==> config.mk <==
export PLATFORM = asap7
export DESIGN_NAME = imem_loader
export DESIGN_NICKNAME = d
export VERILOG_FILES = /design/src/rtl/loader_pkg.sv /design/src/rtl/imem_loader_checker.sv /design/src/rtl/word_assembler.sv /design/src/rtl/imem_loader.sv
export SDC_FILE = /design/constraint.sdc
export NUM_CORES = 1
export LEC_CHECK = 0
export BUFFER_PORTS_ARGS = -buffer_cell BUFx2_ASAP7_75t_R
export CORE_ASPECT_RATIO = 0.75
export CORE_MARGIN = 3
export CORE_UTILIZATION = 30
export CORNER = TC
export DETAILED_ROUTE_END_ITERATION = 10
export MAX_ROUTING_LAYER = M5
export SYNTH_ARGS = -nofsm -noshare
export SYNTH_HDL_FRONTEND = slang
export SYNTH_SLANG_ARGS = --single-unit
==> constraint.sdc <==
# times in ps, capacitances in fF
create_clock -name clk -period 567 [get_ports clk]
set_input_delay 113.4 -clock clk [delete_from_list [all_inputs] [get_ports clk]]
set_output_delay 113.4 -clock clk [all_outputs]
set_load 2 [all_outputs]
==> src/rtl/loader_pkg.sv <==
// Shared types, constants and checksum helpers for the instruction-memory boot loader.
package loader_pkg;

    localparam int LEN_W = 16;
    localparam int LANES = 4;
    localparam logic [1:0] LAST_LANE = 2'(LANES - 1);

    typedef enum logic [2:0] {
        IDLE   = 3'd0,
        LEN_LO = 3'd1,
        LEN_HI = 3'd2,
        DATA   = 3'd3,
        CSUM   = 3'd4,
        DONE   = 3'd5,
        ERR    = 3'd6
    } state_t;

    function automatic logic [7:0] csum_update(input logic [7:0] acc, input logic [7:0] data);
        return acc ^ data;
    endfunction

    // A frame may fill the memory exactly but never exceed it, so the address can never wrap.
    function automatic logic len_oversize(input logic [LEN_W-1:0] len, input int addr_w);
        logic [31:0] cap;
        cap = 32'd1 << addr_w;
        return {{(32-LEN_W){1'b0}}, len} > cap;
    endfunction

    function automatic logic [LEN_W+1:0] payload_bytes(input logic [LEN_W-1:0] len);
        return {len, 2'b00};
    endfunction

endpackage

==> src/rtl/imem_loader_checker.sv <==
// Invariants of the loader's output interface, kept apart from the datapath.
module imem_loader_checker (
    input logic clk,
    input logic rst,
    input logic in_ready,
    input logic busy,
    input logic imem_wr_en,
    input logic core_rst_n,
    input logic done,
    input logic error
);

    a_ready_busy: assert property (@(posedge clk) disable iff (rst) in_ready == busy);

    a_done_xor_error: assert property (@(posedge clk) disable iff (rst) !(done && error));

    a_core_released_only_when_done: assert property (@(posedge clk) disable iff (rst)
        core_rst_n == done);

    // Each word takes four bytes, so write strobes can never be back to back.
    a_wr_single_cycle: assert property (@(posedge clk) disable iff (rst)
        imem_wr_en |=> !imem_wr_en);

endmodule

==> src/rtl/word_assembler.sv <==
// Collects four stream bytes into a little-endian 32-bit word and emits a one-cycle
// registered word_valid pulse together with the completed word.
module word_assembler
    import loader_pkg::*;
(
    input  logic        clk,
    input  logic        rst,
    input  logic        clr,
    input  logic        byte_valid,
    input  logic [7:0]  byte_data,
    output logic        word_valid,
    output logic [31:0] word_data
);

    logic [31:0] shift_r;
    logic [1:0]  lane_r;
    logic        word_valid_r;
    logic [31:0] word_data_r;
    logic [31:0] shift_next_s;

    // New bytes enter at the top, so after four shifts lane k sits in bits [8k+7:8k].
    assign shift_next_s = {byte_data, shift_r[31:8]};

    // Lane counter, shift register and registered word strobe.
    always_ff @(posedge clk) begin
        if (rst) begin
            shift_r      <= 32'd0;
            lane_r       <= 2'd0;
            word_valid_r <= 1'b0;
            word_data_r  <= 32'd0;
        end else if (clr) begin
            shift_r      <= 32'd0;
            lane_r       <= 2'd0;
            word_valid_r <= 1'b0;
        end else if (byte_valid) begin
            shift_r <= shift_next_s;
            if (lane_r == LAST_LANE) begin
                lane_r       <= 2'd0;
                word_valid_r <= 1'b1;
                word_data_r  <= shift_next_s;
            end else begin
                lane_r       <= lane_r + 2'd1;
                word_valid_r <= 1'b0;
            end
        end else begin
            word_valid_r <= 1'b0;
        end
    end

    assign word_valid = word_valid_r;
    assign word_data  = word_data_r;

endmodule

==> src/rtl/imem_loader.sv <==
// Boot loader: frames a byte stream as LEN_LO, LEN_HI, payload, CSUM, writes the payload
// words into instruction memory and releases the core only after the checksum matches.
module imem_loader
    import loader_pkg::*;
#(
    parameter int ADDR_W = 8
) (
    input  logic              clk,
    input  logic              rst,
    input  logic              start,
    input  logic              in_valid,
    input  logic [7:0]        in_data,
    output logic              in_ready,
    output logic              imem_wr_en,
    output logic [ADDR_W-1:0] imem_wr_addr,
    output logic [31:0]       imem_wr_data,
    output logic              core_rst_n,
    output logic              busy,
    output logic              done,
    output logic              error
);

    localparam logic [ADDR_W-1:0]  ADDR_ONE = ADDR_W'(1);
    localparam logic [LEN_W+1:0]   CNT_ONE  = (LEN_W + 2)'(1);

    state_t              state_r;
    logic                in_ready_r;
    logic                busy_r;
    logic                done_r;
    logic                error_r;
    logic                core_rst_n_r;
    logic [7:0]          len_lo_r;
    logic [7:0]          xor_r;
    logic [LEN_W+1:0]    cnt_r;
    logic [ADDR_W-1:0]   addr_r;

    logic                accept_s;
    logic                launch_s;
    logic                data_byte_s;
    logic                word_valid_s;
    logic [31:0]         word_data_s;
    logic [LEN_W-1:0]    len_s;

    assign accept_s    = in_valid && in_ready_r;
    assign launch_s    = start && ((state_r == IDLE) || (state_r == DONE) || (state_r == ERR));
    assign data_byte_s = accept_s && (state_r == DATA);
    assign len_s       = {in_data, len_lo_r};

    word_assembler u_asm (
        .clk        (clk),
        .rst        (rst),
        .clr        (launch_s),
        .byte_valid (data_byte_s),
        .byte_data  (in_data),
        .word_valid (word_valid_s),
        .word_data  (word_data_s)
    );

    // Frame FSM with its registered handshake/status outputs, length counter, XOR and address.
    always_ff @(posedge clk) begin
        if (rst) begin
            state_r      <= IDLE;
            in_ready_r   <= 1'b0;
            busy_r       <= 1'b0;
            done_r       <= 1'b0;
            error_r      <= 1'b0;
            core_rst_n_r <= 1'b0;
            len_lo_r     <= 8'd0;
            xor_r        <= 8'd0;
            cnt_r        <= {(LEN_W + 2){1'b0}};
            addr_r       <= {ADDR_W{1'b0}};
        end else begin
            if (word_valid_s) begin
                addr_r <= addr_r + ADDR_ONE;
            end
            case (state_r)
                IDLE, DONE, ERR: begin
                    if (launch_s) begin
                        state_r      <= LEN_LO;
                        in_ready_r   <= 1'b1;
                        busy_r       <= 1'b1;
                        done_r       <= 1'b0;
                        error_r      <= 1'b0;
                        core_rst_n_r <= 1'b0;
                        len_lo_r     <= 8'd0;
                        xor_r        <= 8'd0;
                        cnt_r        <= {(LEN_W + 2){1'b0}};
                        addr_r       <= {ADDR_W{1'b0}};
                    end
                end
                LEN_LO: begin
                    if (accept_s) begin
                        len_lo_r <= in_data;
                        xor_r    <= csum_update(xor_r, in_data);
                        state_r  <= LEN_HI;
                    end
                end
                LEN_HI: begin
                    if (accept_s) begin
                        xor_r <= csum_update(xor_r, in_data);
                        if (len_oversize(len_s, ADDR_W)) begin
                            state_r    <= ERR;
                            in_ready_r <= 1'b0;
                            busy_r     <= 1'b0;
                            error_r    <= 1'b1;
                        end else if (len_s == {LEN_W{1'b0}}) begin
                            state_r <= CSUM;
                        end else begin
                            state_r <= DATA;
                            cnt_r   <= payload_bytes(len_s);
                        end
                    end
                end
                DATA: begin
                    if (accept_s) begin
                        xor_r <= csum_update(xor_r, in_data);
                        cnt_r <= cnt_r - CNT_ONE;
                        if (cnt_r == CNT_ONE) begin
                            state_r <= CSUM;
                        end
                    end
                end
                CSUM: begin
                    if (accept_s) begin
                        in_ready_r <= 1'b0;
                        busy_r     <= 1'b0;
                        if (in_data == xor_r) begin
                            state_r      <= DONE;
                            done_r       <= 1'b1;
                            core_rst_n_r <= 1'b1;
                        end else begin
                            state_r <= ERR;
                            error_r <= 1'b1;
                        end
                    end
                end
                default: begin
                    state_r      <= IDLE;
                    in_ready_r   <= 1'b0;
                    busy_r       <= 1'b0;
                    done_r       <= 1'b0;
                    error_r      <= 1'b0;
                    core_rst_n_r <= 1'b0;
                end
            endcase
        end
    end

    assign in_ready     = in_ready_r;
    assign busy         = busy_r;
    assign done         = done_r;
    assign error        = error_r;
    assign core_rst_n   = core_rst_n_r;
    assign imem_wr_en   = word_valid_s;
    assign imem_wr_addr = addr_r;
    assign imem_wr_data = word_data_s;

    imem_loader_checker u_chk (
        .clk        (clk),
        .rst        (rst),
        .in_ready   (in_ready_r),
        .busy       (busy_r),
        .imem_wr_en (word_valid_s),
        .core_rst_n (core_rst_n_r),
        .done       (done_r),
        .error      (error_r)
    );

endmodule
== Word level (Yosys, flattened, before mapping) ==
Index checks and enable logic that the tools add are counted.

* Register bits after elaboration: 115
* Output and inout bits: 46

* Add/sub/neg operators: 3
* Magnitude comparators: 1
* Equality and inequality tests: 21
* Muxes and demuxes: 40
* Bitwise operators: 5
* Reduce and logical (&&, ||, !) cells: 23

{| class="wikitable"
|+ Operators with widths
! cell !! number
|-
| $mux W18 || 5
|-
| $pmux W18 S3 || 1
|-
| $mux W8 || 6
|-
| $pmux W8 S2 || 2
|-
| $mux W3 || 8
|-
| $ne A2 B2 Y1 const B || 10
|-
| $eq A18 B1 Y1 const B || 1
|-
| $reduce_and A6 Y1 || 3
|-
| $sub A18 B1 Y18 const B || 1
|-
| $gt A16 B9 Y1 const B || 1
|-
| $logic_not A16 Y1 || 1
|-
| $pmux W3 S5 || 1
|-
| $mux W1 || 12
|-
| $eq A3 B3 Y1 const B || 3
|-
| $reduce_and A3 Y1 || 3
|-
| $reduce_or A3 Y1 || 3
|-
| $add A8 B1 Y8 const B || 1
|-
| $eq A8 B8 Y1 || 1
|-
| $pmux W1 S4 || 2
|-
| $xor A8 B8 Y8 || 1
|-
| $eq A3 B2 Y1 const B || 2
|-
| $reduce_and A5 Y1 || 1
|-
| $mux W2 || 2
|-
| $ne A2 B1 Y1 const B || 2
|-
| other kinds (12) || 20
|}

== Longest topological paths before layout ==
Gate-level depths: netlist of the first run.

* Word-level depth: 6
* Depth in mapped cells: 8

== By module ==
From an unflattened synthesis of the first run, not the netlist that was laid out.

* Cell total of the unflattened synthesis: 598
* Area, all modules: 78.061 um^2

{| class="wikitable"
|+ Modules (own cells, without submodules)
! module !! instances !! cells each !! area an instance (um^2) !! seq. area each (um^2)
|-
| imem_loader || 1 || 331 || 42.253 || 13.997
|-
| word_assembler || 1 || 267 || 35.808 || 17.204
|}

== Worst setup path before layout of the first run ==
Ideal clock, no wire load.

* Kind: input port to flip-flop
* From: input port in_data[7]
* To: register cnt_r[10]
* Library setup time: 6.8 ps
* Arrival time: 340.6 ps
* Path slack: 219.6 ps
* Stages: 7
* Buffers on the path: 1
* Cell sequence: OR4x1 -> OR4x1 -> OA31x2 -> OR2x2 -> BUFx6f -> AO221x1 -> OA211x2

* Word-level cells in the longest chain between the ends: 3
* Elaborated cells on any way between the ends: 5

{| class="wikitable"
|+ Ends and longest elaborated chain
! what !! line !! source
|-
| from (decl) || imem_loader.sv:12 || <nowiki>input logic [7:0] in_data,</nowiki>
|-
| $gt A16 B9 Y1 / $logic_not A16 Y1 (equally long branches) || loader_pkg.sv:26, imem_loader.sv:106 ||
|-
| $ne A2 B2 Y1 (no line) || -- ||
|-
| $reduce_and A6 Y1 (no line) * || -- ||
|-
| to (signal assigned) || imem_loader.sv:70 || <nowiki>cnt_r <= {(LEN_W + 2){1'b0}};</nowiki>
|-
| to (signal assigned) || imem_loader.sv:87 || <nowiki>cnt_r <= {(LEN_W + 2){1'b0}};</nowiki>
|-
| to (signal assigned) || imem_loader.sv:110 || <nowiki>cnt_r <= payload_bytes(len_s);</nowiki>
|-
| to (decl) || imem_loader.sv:34 || <nowiki>logic [LEN_W+1:0] cnt_r;</nowiki>
|}

Mark *: on every way between the ends. The rest lies on a longest branch, timed or not.
A chain may end at the register's enable or synchronous reset.

== Worst setup path in the final report of the first run ==
* From: register state_r[1]
* To: register u_asm.word_data_r[31], in the netlist u_asm.word_data[31]

* Word-level cells in the longest chain between the ends: 6
* Elaborated cells on any way between the ends: 10

{| class="wikitable"
|+ Ends and longest elaborated chain
! what !! line !! source
|-
| from (decl) || imem_loader.sv:26 || <nowiki>state_t state_r;</nowiki>
|-
| from (signal assigned) || imem_loader.sv:62 || <nowiki>state_r <= IDLE;</nowiki>
|-
| from (signal assigned) || imem_loader.sv:79 || <nowiki>state_r <= LEN_LO;</nowiki>
|-
| from (signal assigned) || imem_loader.sv:95 || <nowiki>state_r <= LEN_HI;</nowiki>
|-
| $eq A3 B3 Y1 / $logic_not A3 Y1 (equally long branches) || imem_loader.sv:45 || <nowiki>assign launch_s = start && ((state_r == IDLE) || (state_r == DONE) || (state_r == ERR));</nowiki>
|-
| $logic_or A1 B1 Y1 (2 in a row) || imem_loader.sv:45 ||
|-
| $logic_and A1 B1 Y1 || imem_loader.sv:45 ||
|-
| $not A1 Y1 (no line) || -- ||
|-
| $reduce_and A3 Y1 (no line) * || -- ||
|-
| to (signal assigned) || word_assembler.sv:40 || <nowiki>word_data_r <= shift_next_s;</nowiki>
|-
| to (decl) || word_assembler.sv:18 || <nowiki>logic [31:0] word_data_r;</nowiki>
|}

Marks and branches as above.

==> flow_metrics.py, run 1 <==
metrics = {
    "power_and_ir_drop": {
        "peakVddDrop_v": 0.00247,
        "switchingPower_uw": 289,
        "seqPwrFrac_pct": 37.6,
        "p_leak_uw": 0.0766,
        "internal-power_uw": 511,
        "switching_share_pct": 36.1,
        "pwr_density_cell_nw_per_um2": 9670,
        "combinationalPowerShare_pct": 40.8,
        "p_clk_share_pct": 21.6,
    },
    "die": {
        "die_y_um": 19.7,
        "initial_core_util_pct": 31.2,
        "dieArea_um2": 479,
        "fp-row-count": 49,
        "pin_count": 58,
        "die-width_um": 24.3,
        "core_um2": 241,
    },
    "sta": {
        "worst_pin_slew_ps": 139,
        "hold_viol": 0,
        "rsz0062_at_grt": "no",
        "fmax_mhz": 2430,
        "skew_ps": 5.38,
        "setup_violations": 0,
        "min_period_over_period_pct": 72.6,
        "slew_headroom_pct": 56.5,
        "fin_crit_ps": 412,
        "fin_setup_tns_ps": 0,
        "drv_slew": 0,
    },
    "synth": {
        "syn-num-nets": 598,
        "ys_types": 38,
        "syn_inst": 586,
        "synth_compound_area_share_pct": 25.2,
        "synth_xor_area_share_pct": 4.04,
        "syn-cell-area_um2": 75.3,
        "synth_comb_area_leader": "compound AO/OA/AOI/OAI gates",
        "synth-simple-area-share_pct": 19.5,
        "synth-seq-cells": 107,
        "ys_warn_count": 1,
        "syn_avg_cell_area_um2": 0.129,
        "seq_area_frac_synth_pct": 41.4,
        "synth_fa_ha_area_share_pct": 0.174,
    },
    "routing": {
        "routedWlPerCell_um": 2.27,
        "firstDrtPassIters": 4,
        "drc_errors": 0,
        "drt_iter0_drc": 105,
        "vias": 5199,
        "ant_nets": 0,
        "wl_um": 1650,
        "via_per_inst": 7.18,
    },
    "cts": {
        "clkSinkCount": 107,
        "clk_latency_ps": 69,
        "clk_pin_slew_ps": 32,
        "ctsResizeCount": 0,
        "cts_inserted_buffers": 9,
        "cts_setup_buffers": 0,
        "cts.htree.levels": 3,
        "cts_hold_buf": 0,
        "cts_tree": "done",
        "clockBufferDepth": 2,
        "cts-root-buf": "BUFx4",
    },
    "place": {
        "dpl_cell_area_um2": 79.8,
        "place_congestion": 0.562,
        "io_buffers": 57,
        "hpwl_um": 1160,
    },
    "cells_and_area": {
        "fin_area_um2": 82.8,
        "area.growth.synth_to_final_pct": 9.87,
        "fillers": 1126,
        "n_antenna_cell": 0,
        "layout_common_cells": "DFFHQNx1, INVx1, OA211x2",
        "multi_input_comb_area_um2": 36.8,
        "final_common_cell": "DFFHQNx1",
        "regArea_um2": 31.2,
        "final_nets": 633,
        "layout-drive-gt1-share_pct": 35.0,
    },
    "grt": {
        "grt.total_usage_pct": 5.33,
        "grt_first_pass_wirelength_um": 2530,
        "grt_max_degree": 55,
        "overflow": 0,
        "grt_pass1_vias": 4559,
    },
    "setup_path": {
        "end_kind": "flop",
        "path_class": "reg -> reg",
        "cp_top_family": "simple AND/OR/NAND/NOR gates",
        "setup.worst_path.start_class": "flop",
        "worstPathArrival_ps": 478,
        "timing.rr.start": "state_r[1]$_SDFFE_PP0P_",
        "cp.depth": 7,
        "crit_end": "u_asm.word_data[31]$_SDFFE_PP0P_",
        "worstRegToRegCells": 7,
        "cp.required_ps": 634,
        "path_max_fanout": 54,
        "slowest_delay_ps": 95,
        "reg2reg_slack_ps": 155,
        "worstReg2RegEnd": "u_asm.word_data[31]$_SDFFE_PP0P_",
        "cp_slowest_cell": "DFFHQNx1",
        "worst-path-buf-inv": 2,
        "path_cells": "INVx1, AND3x2, NAND2x1, OR3x1, BUFx6f, OR2x4, OA211x2",
        "startpoint": "state_r[1]$_SDFFE_PP0P_",
    },
    "run": {
        "maxCapViolations": 0,
    },
    "run_status": {
        "status": "finished, final reports clean",
    },
    "hold_path": {
        "hold_path.class": "reg -> reg",
    },
}
## registers in the layout, indices dropped and copies added (netlist names)
signal and cells:
len_lo_r 8, core_rst_n 1, u_asm.lane_r 2, busy 1
error 1, xor_r 8, state_r 3, cnt_r 18
u_asm.shift_r 24, imem_wr_addr 8, u_asm.word_data 32, u_asm.word_valid 1
## worst min path at each step
stage / start / to / slack [ps] / cells past startpoint
global route: core_rst_n$_SDFFE_PP0P_ / core_rst_n$_SDFFE_PP0P_ / 55 / 1
global placement: core_rst_n$_SDFFE_PP0P_ / core_rst_n$_SDFFE_PP0P_ / 54 / 1
finish: core_rst_n$_SDFFE_PP0P_ / core_rst_n$_SDFFE_PP0P_ / 52 / 1
CTS: core_rst_n$_SDFFE_PP0P_ / core_rst_n$_SDFFE_PP0P_ / 53 / 1
detailed placement: core_rst_n$_SDFFE_PP0P_ / core_rst_n$_SDFFE_PP0P_ / 54 / 1
floorplan: core_rst_n$_SDFFE_PP0P_ / core_rst_n$_SDFFE_PP0P_ / 51 / 1
## power by group through the flow
| stage | clock (uW) | combinational (uW) | sequential, uW |
|---|---|---|---|
| finish | 173 | 326 | 301 |
| global route | 180 | 344 | 304 |
| CTS | 175 | 326 | 301 |
| detailed placement | 0 | 325 | 311 |
| global placement | 0 | 326 | 312 |
| floorplan | 0 | 318 | 299 |
## routing by layer
layer / routed length (um) / global-route usage, %
M7: 0 / -
M6: 0 / -
M5: 54 / 1.15
M4: 127 / 1.71
M3: 660 / 6.57
M2: 802 / 10.7
## cell families (layout without fill, tap and decap cells)
| family | after synthesis | in the layout |
|---|---|---|
| DFF | 107 | 107 |
| adders and majority gates | 1 | 1 |
| AOI/OAI and AO/OA | 162 | 162 |
| xor gates and xnor gates | 19 | 19 |
| buffers and inverters | 136 | 176 |
| and+or+nand+nor | 161 | 161 |
## through the flow
stage	power [uW]	hold slack [ps]	worst slack [ps]	std cells	utilization (%)
after floorplan	617	51.4	220	586	-
after global placement	637	53.6	170	708	33.1
after detailed placement	636	54.0	166	708	33.1
after CTS	802	53.2	161	724	34.3
after global routing	828	54.8	141	724	34.3
final	801	52.2	155	724	34.3
## worst register-to-register path, stage by stage, from the launching register on
cell      delay, ps
DFFHQNx1         95
INVx1            48
AND3x2           72
NAND2x1          28
OR3x1            35
BUFx6f           36
OR2x4            59
OA211x2          35
## synthesized netlist by cell type
| cell | number | share of area (%) |
|---|---|---|
| DFFHQNx1 | 107 | 41 |
| INVx1 | 97 | 5.6 |
| OA211x2 | 76 | 12 |
| NAND2x1 | 47 | 5.5 |
| BUFx2 | 31 | 3.0 |
| AND3x1 | 30 | 3.5 |
| AO21x1 | 28 | 3.3 |
| OR3x1 | 23 | 2.7 |
| OAI21x1 | 16 | 2.5 |
| OR2x2 | 16 | 1.9 |
| AO32x1 | 12 | 1.9 |
| XOR2x2 | 12 | 2.6 |
| AND2x2 | 11 | 1.3 |
| AND4x1 | 11 | 1.5 |
| NOR2x1 | 8 | 0.93 |
| AOI211x1 | 7 | 1.6 |
| XNOR2x2 | 7 | 1.5 |
| AOI21x1 | 6 | 0.93 |
| OA21x2 | 6 | 0.81 |
| OR4x1 | 5 | 0.68 |
| AO221x1 | 4 | 0.77 |
| BUFx3 | 4 | 0.46 |
| AND5x1 | 3 | 0.46 |
| BUFx6f | 2 | 0.39 |
| OA22x2 | 2 | 0.39 |
| OR2x4 | 2 | 0.31 |
| OR4x2 | 2 | 0.31 |
| AND2x4 | 1 | 0.19 |
| AND3x2 | 1 | 0.14 |
| AO31x2 | 1 | 0.31 |
| AOI221x1 | 1 | 0.27 |
| BUFx4f | 1 | 0.15 |
| INVx2 | 1 | 0.077 |
| MAJx2 | 1 | 0.17 |
| NOR3x1 | 1 | 0.21 |
| OA222x2 | 1 | 0.23 |
| OA31x2 | 1 | 0.29 |
| OAI22x1 | 1 | 0.19 |
## cell type report
cell class / count / share of cell area [%]
clock buffer: 13 / 2.94
inverter: 98 / 5.20
timing repair buffer: 62 / 5.62
tap: 98 / 3.45
clock inverter: 3 / 0.617
sequential: 107 / 37.7
multi-input combinational: 343 / 44.5
Note: power is estimated with default switching activity, not from simulation.
==> run 2: changes to the inputs <==
clock period = 364 ps   (was 567 ps; I/O delays follow)
==> run 2 against run 1 <==
Against the previous run: die area is the same; clock power is 9% higher; setup slack worse by 120 ps; count of clock-buffer cells in the layout is 2 lower; cell area unchanged; critical path type unchanged; combinational power up 65%; via count grew 0.42%; worst hold slack got worse by 15 ps; first-iteration DRC count rose by 30%; clock skew is 0.28 ps higher.
==> flow_metrics.py, run 2 (synthesis results as in run 1) <==
metrics = {
    "run_status": {
        "status": "finished, final reports clean",
    },
    "cells_and_area": {
        "layout-drive-gt1-share_pct": 36.4,
        "area.growth.synth_to_final_pct": 9.87,
        "fillers": 1137,
        "layout_common_cells": "DFFHQNx1, INVx1, OA211x2",
        "fin_util_pct": 34.3,
        "n_antenna_cell": 0,
        "final_common_cell": "DFFHQNx1",
        "layoutNonFillerInstCount": 738,
        "largest_reg_flops": 32,
        "final_nets": 647,
    },
    "place": {
        "place_congestion": 0.578,
        "dp.cells": 722,
        "io_buffers": 57,
        "hpwl_um": 1200,
    },
    "routing": {
        "via_per_inst": 7.07,
        "drc_errors": 0,
        "drt_iter0_drc": 136,
        "ant_nets": 0,
        "wl_um": 1640,
        "firstDrtPassIters": 4,
        "vias": 5221,
        "routedWlPerCell_um": 2.22,
    },
    "setup_path": {
        "setup.worst_path.start_class": "flop",
        "reg2reg_slack_ps": 35,
        "slowest_delay_ps": 89,
        "path_max_fanout": 9,
        "path_cells": "INVx2, OR4x1, OA211x2, NOR2x1, BUFx6f, OAI21x1, AO32x1",
        "worst-path-buf-inv": 2,
        "end_kind": "flop",
        "cp.required_ps": 431,
        "path_class": "reg -> reg",
        "cp_top_family": "flip-flops",
        "cp_slowest_cell": "DFFHQNx1",
        "worstPathArrival_ps": 396,
    },
    "sta": {
        "slew_headroom_pct": 71.1,
        "fin_setup_tns_ps": 0,
        "drv_slew": 0,
        "hold_viol": 0,
        "fmax_mhz": 3040,
        "skew_ps": 5.66,
        "min_period_over_period_pct": 90.5,
        "rsz0062_at_grt": "no",
        "fin_crit_ps": 329,
        "setup_violations": 0,
        "worst_pin_slew_ps": 92.6,
    },
    "die": {
        "die-width_um": 24.3,
        "dieArea_um2": 479,
        "fp-row-count": 49,
        "die_y_um": 19.7,
        "core_um2": 241,
        "initial_core_util_pct": 31.2,
        "pin_count": 58,
    },
    "hold_path": {
        "hold_path.class": "in -> reg",
    },
    "cts": {
        "clk_pin_slew_ps": 32,
        "clk_latency_ps": 69,
        "cts_inserted_buffers": 9,
        "cts-root-buf": "BUFx4",
        "cts.htree.levels": 3,
        "cts_setup_buffers": 0,
        "cts_hold_buf": 0,
        "clockBufferDepth": 2,
        "clkSinkCount": 107,
        "cts_tree": "done",
        "ctsResizeCount": 0,
    },
    "power_and_ir_drop": {
        "total_power_uw": 1190,
        "p_leak_uw": 0.0765,
        "pwr_density_cell_nw_per_um2": 14300,
        "peakVddDrop_v": 0.00373,
    },
    "grt": {
        "overflow": 0,
        "grt.total_usage_pct": 5.32,
        "grt_pass1_vias": 4555,
        "grt_max_degree": 35,
        "grt_first_pass_wirelength_um": 2520,
    },
    "run": {
        "maxCapViolations": 0,
    },
}
## run 2: path summary, 6_finish.rpt
path / from / to / depth (start not counted)
setup reg to reg: state_r[2]$_SDFFE_PP0P_ / cnt_r[13]$_SDFFE_PP0P_ / 7
setup / recovery: state_r[2]$_SDFFE_PP0P_ / cnt_r[13]$_SDFFE_PP0P_ / 7
hold / removal: rst / busy$_SDFFE_PP0P_ / 2
hold reg to reg: core_rst_n$_SDFFE_PP0P_ / core_rst_n$_SDFFE_PP0P_ / 1
## run 2: layer usage
layer | GRT usage [%] | up-vias | part of all wire (%) | wire length [um]
M1 | - | 2111 | - | -
M2 | 10.8 | 2850 | 49 | 803
M3 | 6.73 | 219 | 41 | 672
M4 | 1.58 | 41 | 7.3 | 120
M5 | 0.931 | 0 | 2.6 | 43
M6 | - | 0 | 0 | 0
M7 | - | - | 0 | 0
## run 2: report_power, final
group          switching [uW]  internal [uW]  total (uW)
Clock                     119           68.3         188
Sequential               42.2            417         459
Combinational             286            253         539
Total                     447            738        1190
## run 2: final cells by class
class                      count  area [um^2]  area share, %
tap                           98         2.86           3.45
timing repair buffer          76         5.93           7.17
multi-input combinational    343         36.8           44.5
clock buffer                  11         1.24           1.50
clock inverter                 5        0.423          0.511
sequential                   107         31.2           37.7
inverter                      98         4.30           5.20
## run 2: stage by stage
step	area (um^2)	setup slack [ps]	hold WS (ps)
after floorplan	75.3	57.2	51.4
after global placement	81.1	24.7	53.3
after detailed placement	81.1	24.2	53.4
after CTS	82.8	36.8	36.7
after global routing	82.8	24.7	34.7
final	82.8	34.6	37.4
## run 2: worst register-to-register path, delay by kind of cell, from the launching register on
kind	cells	stage delay, ps
simple gates	2	82
compound gates	3	87
buf+inv	2	70
flops	1	89
==> run 3: changes to the inputs <==
ABC_AREA = 1   (was default)
==> run 3 against run 2 <==
Against the previous run: critical path depth stayed put; area after synthesis is 9.5% higher; first-iteration DRC count is 17% lower; fmax is 5.0% lower; count of clock-buffer cells in the layout stayed put; critical endpoint is now u_asm.word_data[26]$_SDFFE_PP0P_; sequential power is 2% higher; clock skew is 1.0 ps higher; cell area is 8.8% higher; largest cell class unchanged; combinational power is 13% higher; setup slack worse by 17 ps; routed wire length is 3.2% higher; clock power is 9.6% higher.
==> flow_metrics.py, run 3 <==
metrics = {
    "sta": {
        "drv_slew": 0,
        "hold_viol": 0,
        "fin_crit_ps": 347,
        "setup_violations": 0,
        "min_period_over_period_pct": 95.3,
        "slew_headroom_pct": 58.4,
        "worst_pin_slew_ps": 133,
        "fin_setup_tns_ps": 0,
        "fmax_mhz": 2880,
        "rsz0062_at_grt": "no",
        "skew_ps": 6.69,
        "holdWs_ps": 31.5,
    },
    "cts": {
        "clk_latency_ps": 71,
        "ctsResizeCount": 0,
        "cts.htree.levels": 3,
        "cts_hold_buf": 0,
        "clockBufferDepth": 2,
        "cts-root-buf": "BUFx4",
        "clk_pin_slew_ps": 36,
        "clkSinkCount": 107,
        "cts_tree": "done",
        "cts_inserted_buffers": 9,
        "cts_setup_buffers": 0,
    },
    "setup_path": {
        "slowest_delay_ps": 90,
        "setup.worst_path.start_class": "flop",
        "worstRegToRegCells": 7,
        "path_cells": "NOR2x2, NAND2x2, NOR2x2, NAND2x2, NOR2x2, INVx2, OA21x2",
        "timing.rr.start": "state_r[1]$_SDFFE_PP0P_",
        "worstPathArrival_ps": 403,
        "cp.required_ps": 420,
        "worstReg2RegEnd": "u_asm.word_data[26]$_SDFFE_PP0P_",
        "path_max_fanout": 33,
        "end_kind": "flop",
        "reg2reg_slack_ps": 17,
        "path_class": "reg -> reg",
        "cp_slowest_cell": "DFFHQNx1",
        "cpMostUsedCell": "NOR2x2",
    },
    "die": {
        "pin_count": 58,
        "die_y_um": 20.4,
        "initial_core_util_pct": 30.7,
        "die-width_um": 25.1,
        "core_um2": 268,
        "fp-row-count": 52,
        "dieArea_um2": 512,
    },
    "synth": {
        "synth_commonest_cells": "DFFHQNx1, NOR2x1, INVx1",
        "syn_inst": 662,
        "seq_area_frac_synth_pct": 37.8,
        "synth_flop_cell": "DFFHQNx1",
        "syn_avg_cell_area_um2": 0.125,
        "ys_types": 32,
        "ys_warn_count": 1,
        "synth_most_common_cell": "DFFHQNx1",
        "synth-seq-cells": 107,
        "syn-num-nets": 674,
        "synth_top_area_share_pct": 37.8,
        "synthArstFlopShare_pct": 0,
        "synth_top_area_cell": "DFFHQNx1",
        "syn-cell-area_um2": 82.5,
        "synth.area.top_cells": "DFFHQNx1, NOR2x1, AOI21x1",
    },
    "cells_and_area": {
        "area.growth.synth_to_final_pct": 9.14,
        "final_nets": 723,
        "layout-drive-gt1-share_pct": 24.9,
        "fin_area_um2": 90.0,
        "final_common_cell": "DFFHQNx1",
        "n_antenna_cell": 0,
        "fin_util_pct": 33.5,
        "layout_common_cells": "DFFHQNx1, NOR2x1, INVx1",
        "largest_reg_flops": 32,
    },
    "hold_path": {
        "worstHoldEndpoint": "u_asm.word_data[24]$_SDFFE_PP0P_",
        "hold_path_startpoint": "in_data[0]",
        "hold_path_depth": 2,
        "hold_path.class": "in -> reg",
    },
    "grt": {
        "overflow": 0,
        "grt_max_degree": 43,
        "grt_pass1_vias": 4804,
        "grt_first_pass_wirelength_um": 2610,
        "grt.total_usage_pct": 5.20,
    },
    "routing": {
        "routedWlPerCell_um": 2.06,
        "wl_um": 1690,
        "vias": 5312,
        "drc_errors": 0,
        "firstDrtPassIters": 4,
        "via_per_inst": 6.48,
        "ant_nets": 0,
        "drt_iter0_drc": 113,
    },
    "place": {
        "dpl_cell_area_um2": 88.2,
        "place_congestion": 0.558,
        "io_buffers": 57,
        "hpwl_um": 1260,
    },
    "power_and_ir_drop": {
        "p_leak_uw": 0.0791,
        "pwr_density_cell_nw_per_um2": 14200,
        "peakVddDrop_v": 0.00402,
    },
    "run_status": {
        "status": "finished, final reports clean",
    },
    "run": {
        "maxCapViolations": 0,
    },
}
run 3: final cells by class:
cell class | instances | area [um^2]
fillers | 1277 | 178
multi-input cells | 427 | 44.1
flip-flops and latches | 107 | 31.2
repair buffers | 71 | 5.50
inverters | 95 | 4.32
well taps | 104 | 3.03
clock buffers | 11 | 1.24
clock inverters | 5 | 0.627
run 3: how the worst max path moves through the flow:
stage / startpoint / end / cells past startpoint
after global placement: state_r[0]$_SDFFE_PP0P_ / u_asm.word_data[31]$_SDFFE_PP0P_ / 7
after global routing: state_r[0]$_SDFFE_PP0P_ / u_asm.word_data[26]$_SDFFE_PP0P_ / 7
after CTS: state_r[2]$_SDFFE_PP0P_ / u_asm.word_data[26]$_SDFFE_PP0P_ / 8
final: state_r[1]$_SDFFE_PP0P_ / u_asm.word_data[26]$_SDFFE_PP0P_ / 7
after floorplan: state_r[2]$_SDFFE_PP0P_ / cnt_r[10]$_SDFFE_PP0P_ / 8
after detailed placement: state_r[2]$_SDFFE_PP0P_ / u_asm.word_data[31]$_SDFFE_PP0P_ / 8
run 3: critical path, delay by kind of cell (launching register included):
| family | cells | cell delay (ps) |
|---|---|---|
| flops | 1 | 90 |
| compound gates | 1 | 41 |
| buf+inv | 1 | 53 |
| simple gates | 5 | 135 |
run 3: metal layers:
| metal | track usage (%) | up-vias | wire length, um |
|---|---|---|---|
| M7 | - | - | 0 |
| M5 | 1.19 | 0 | 59 |
| M3 | 6.47 | 212 | 674 |
| M6 | - | 0 | 0 |
| M2 | 10.2 | 2847 | 814 |
| M1 | - | 2196 | - |
| M4 | 1.78 | 57 | 143 |
run 3: logic make-up (layout without fill, tap and decap cells):
family | count (synthesis) | count (layout) | synth area share, %
compound gates | 188 | 188 | 25.3
xor+xnor | 17 | 17 | 3.32
buf+inv | 128 | 182 | 8.70
flops | 107 | 107 | 37.8
simple gates | 222 | 222 | 24.8
run 3: metrics by stage:
| stage | cells | power, uW | setup slack (ps) |
|---|---|---|---|
| 2_1_floorplan | 662 | 1040 | 42.0 |
| 3_3_place_gp | 804 | 1090 | 28.7 |
| 3_5_place_dp | 804 | 1090 | 26.2 |
| 4_1_cts | 820 | 1290 | 21.4 |
| 5_1_grt | 820 | 1340 | 3.08 |
| 6_report | 820 | 1280 | 17.3 |
run 3: power breakdown:
part,total (uW),internal [uW],switching (uW),leakage [uW]
Sequential,468,421,47.6,0.0236
Clock,206,72.5,133,0.00236
Combinational,608,230,378,0.0532
Total,1280,723,559,0.0791
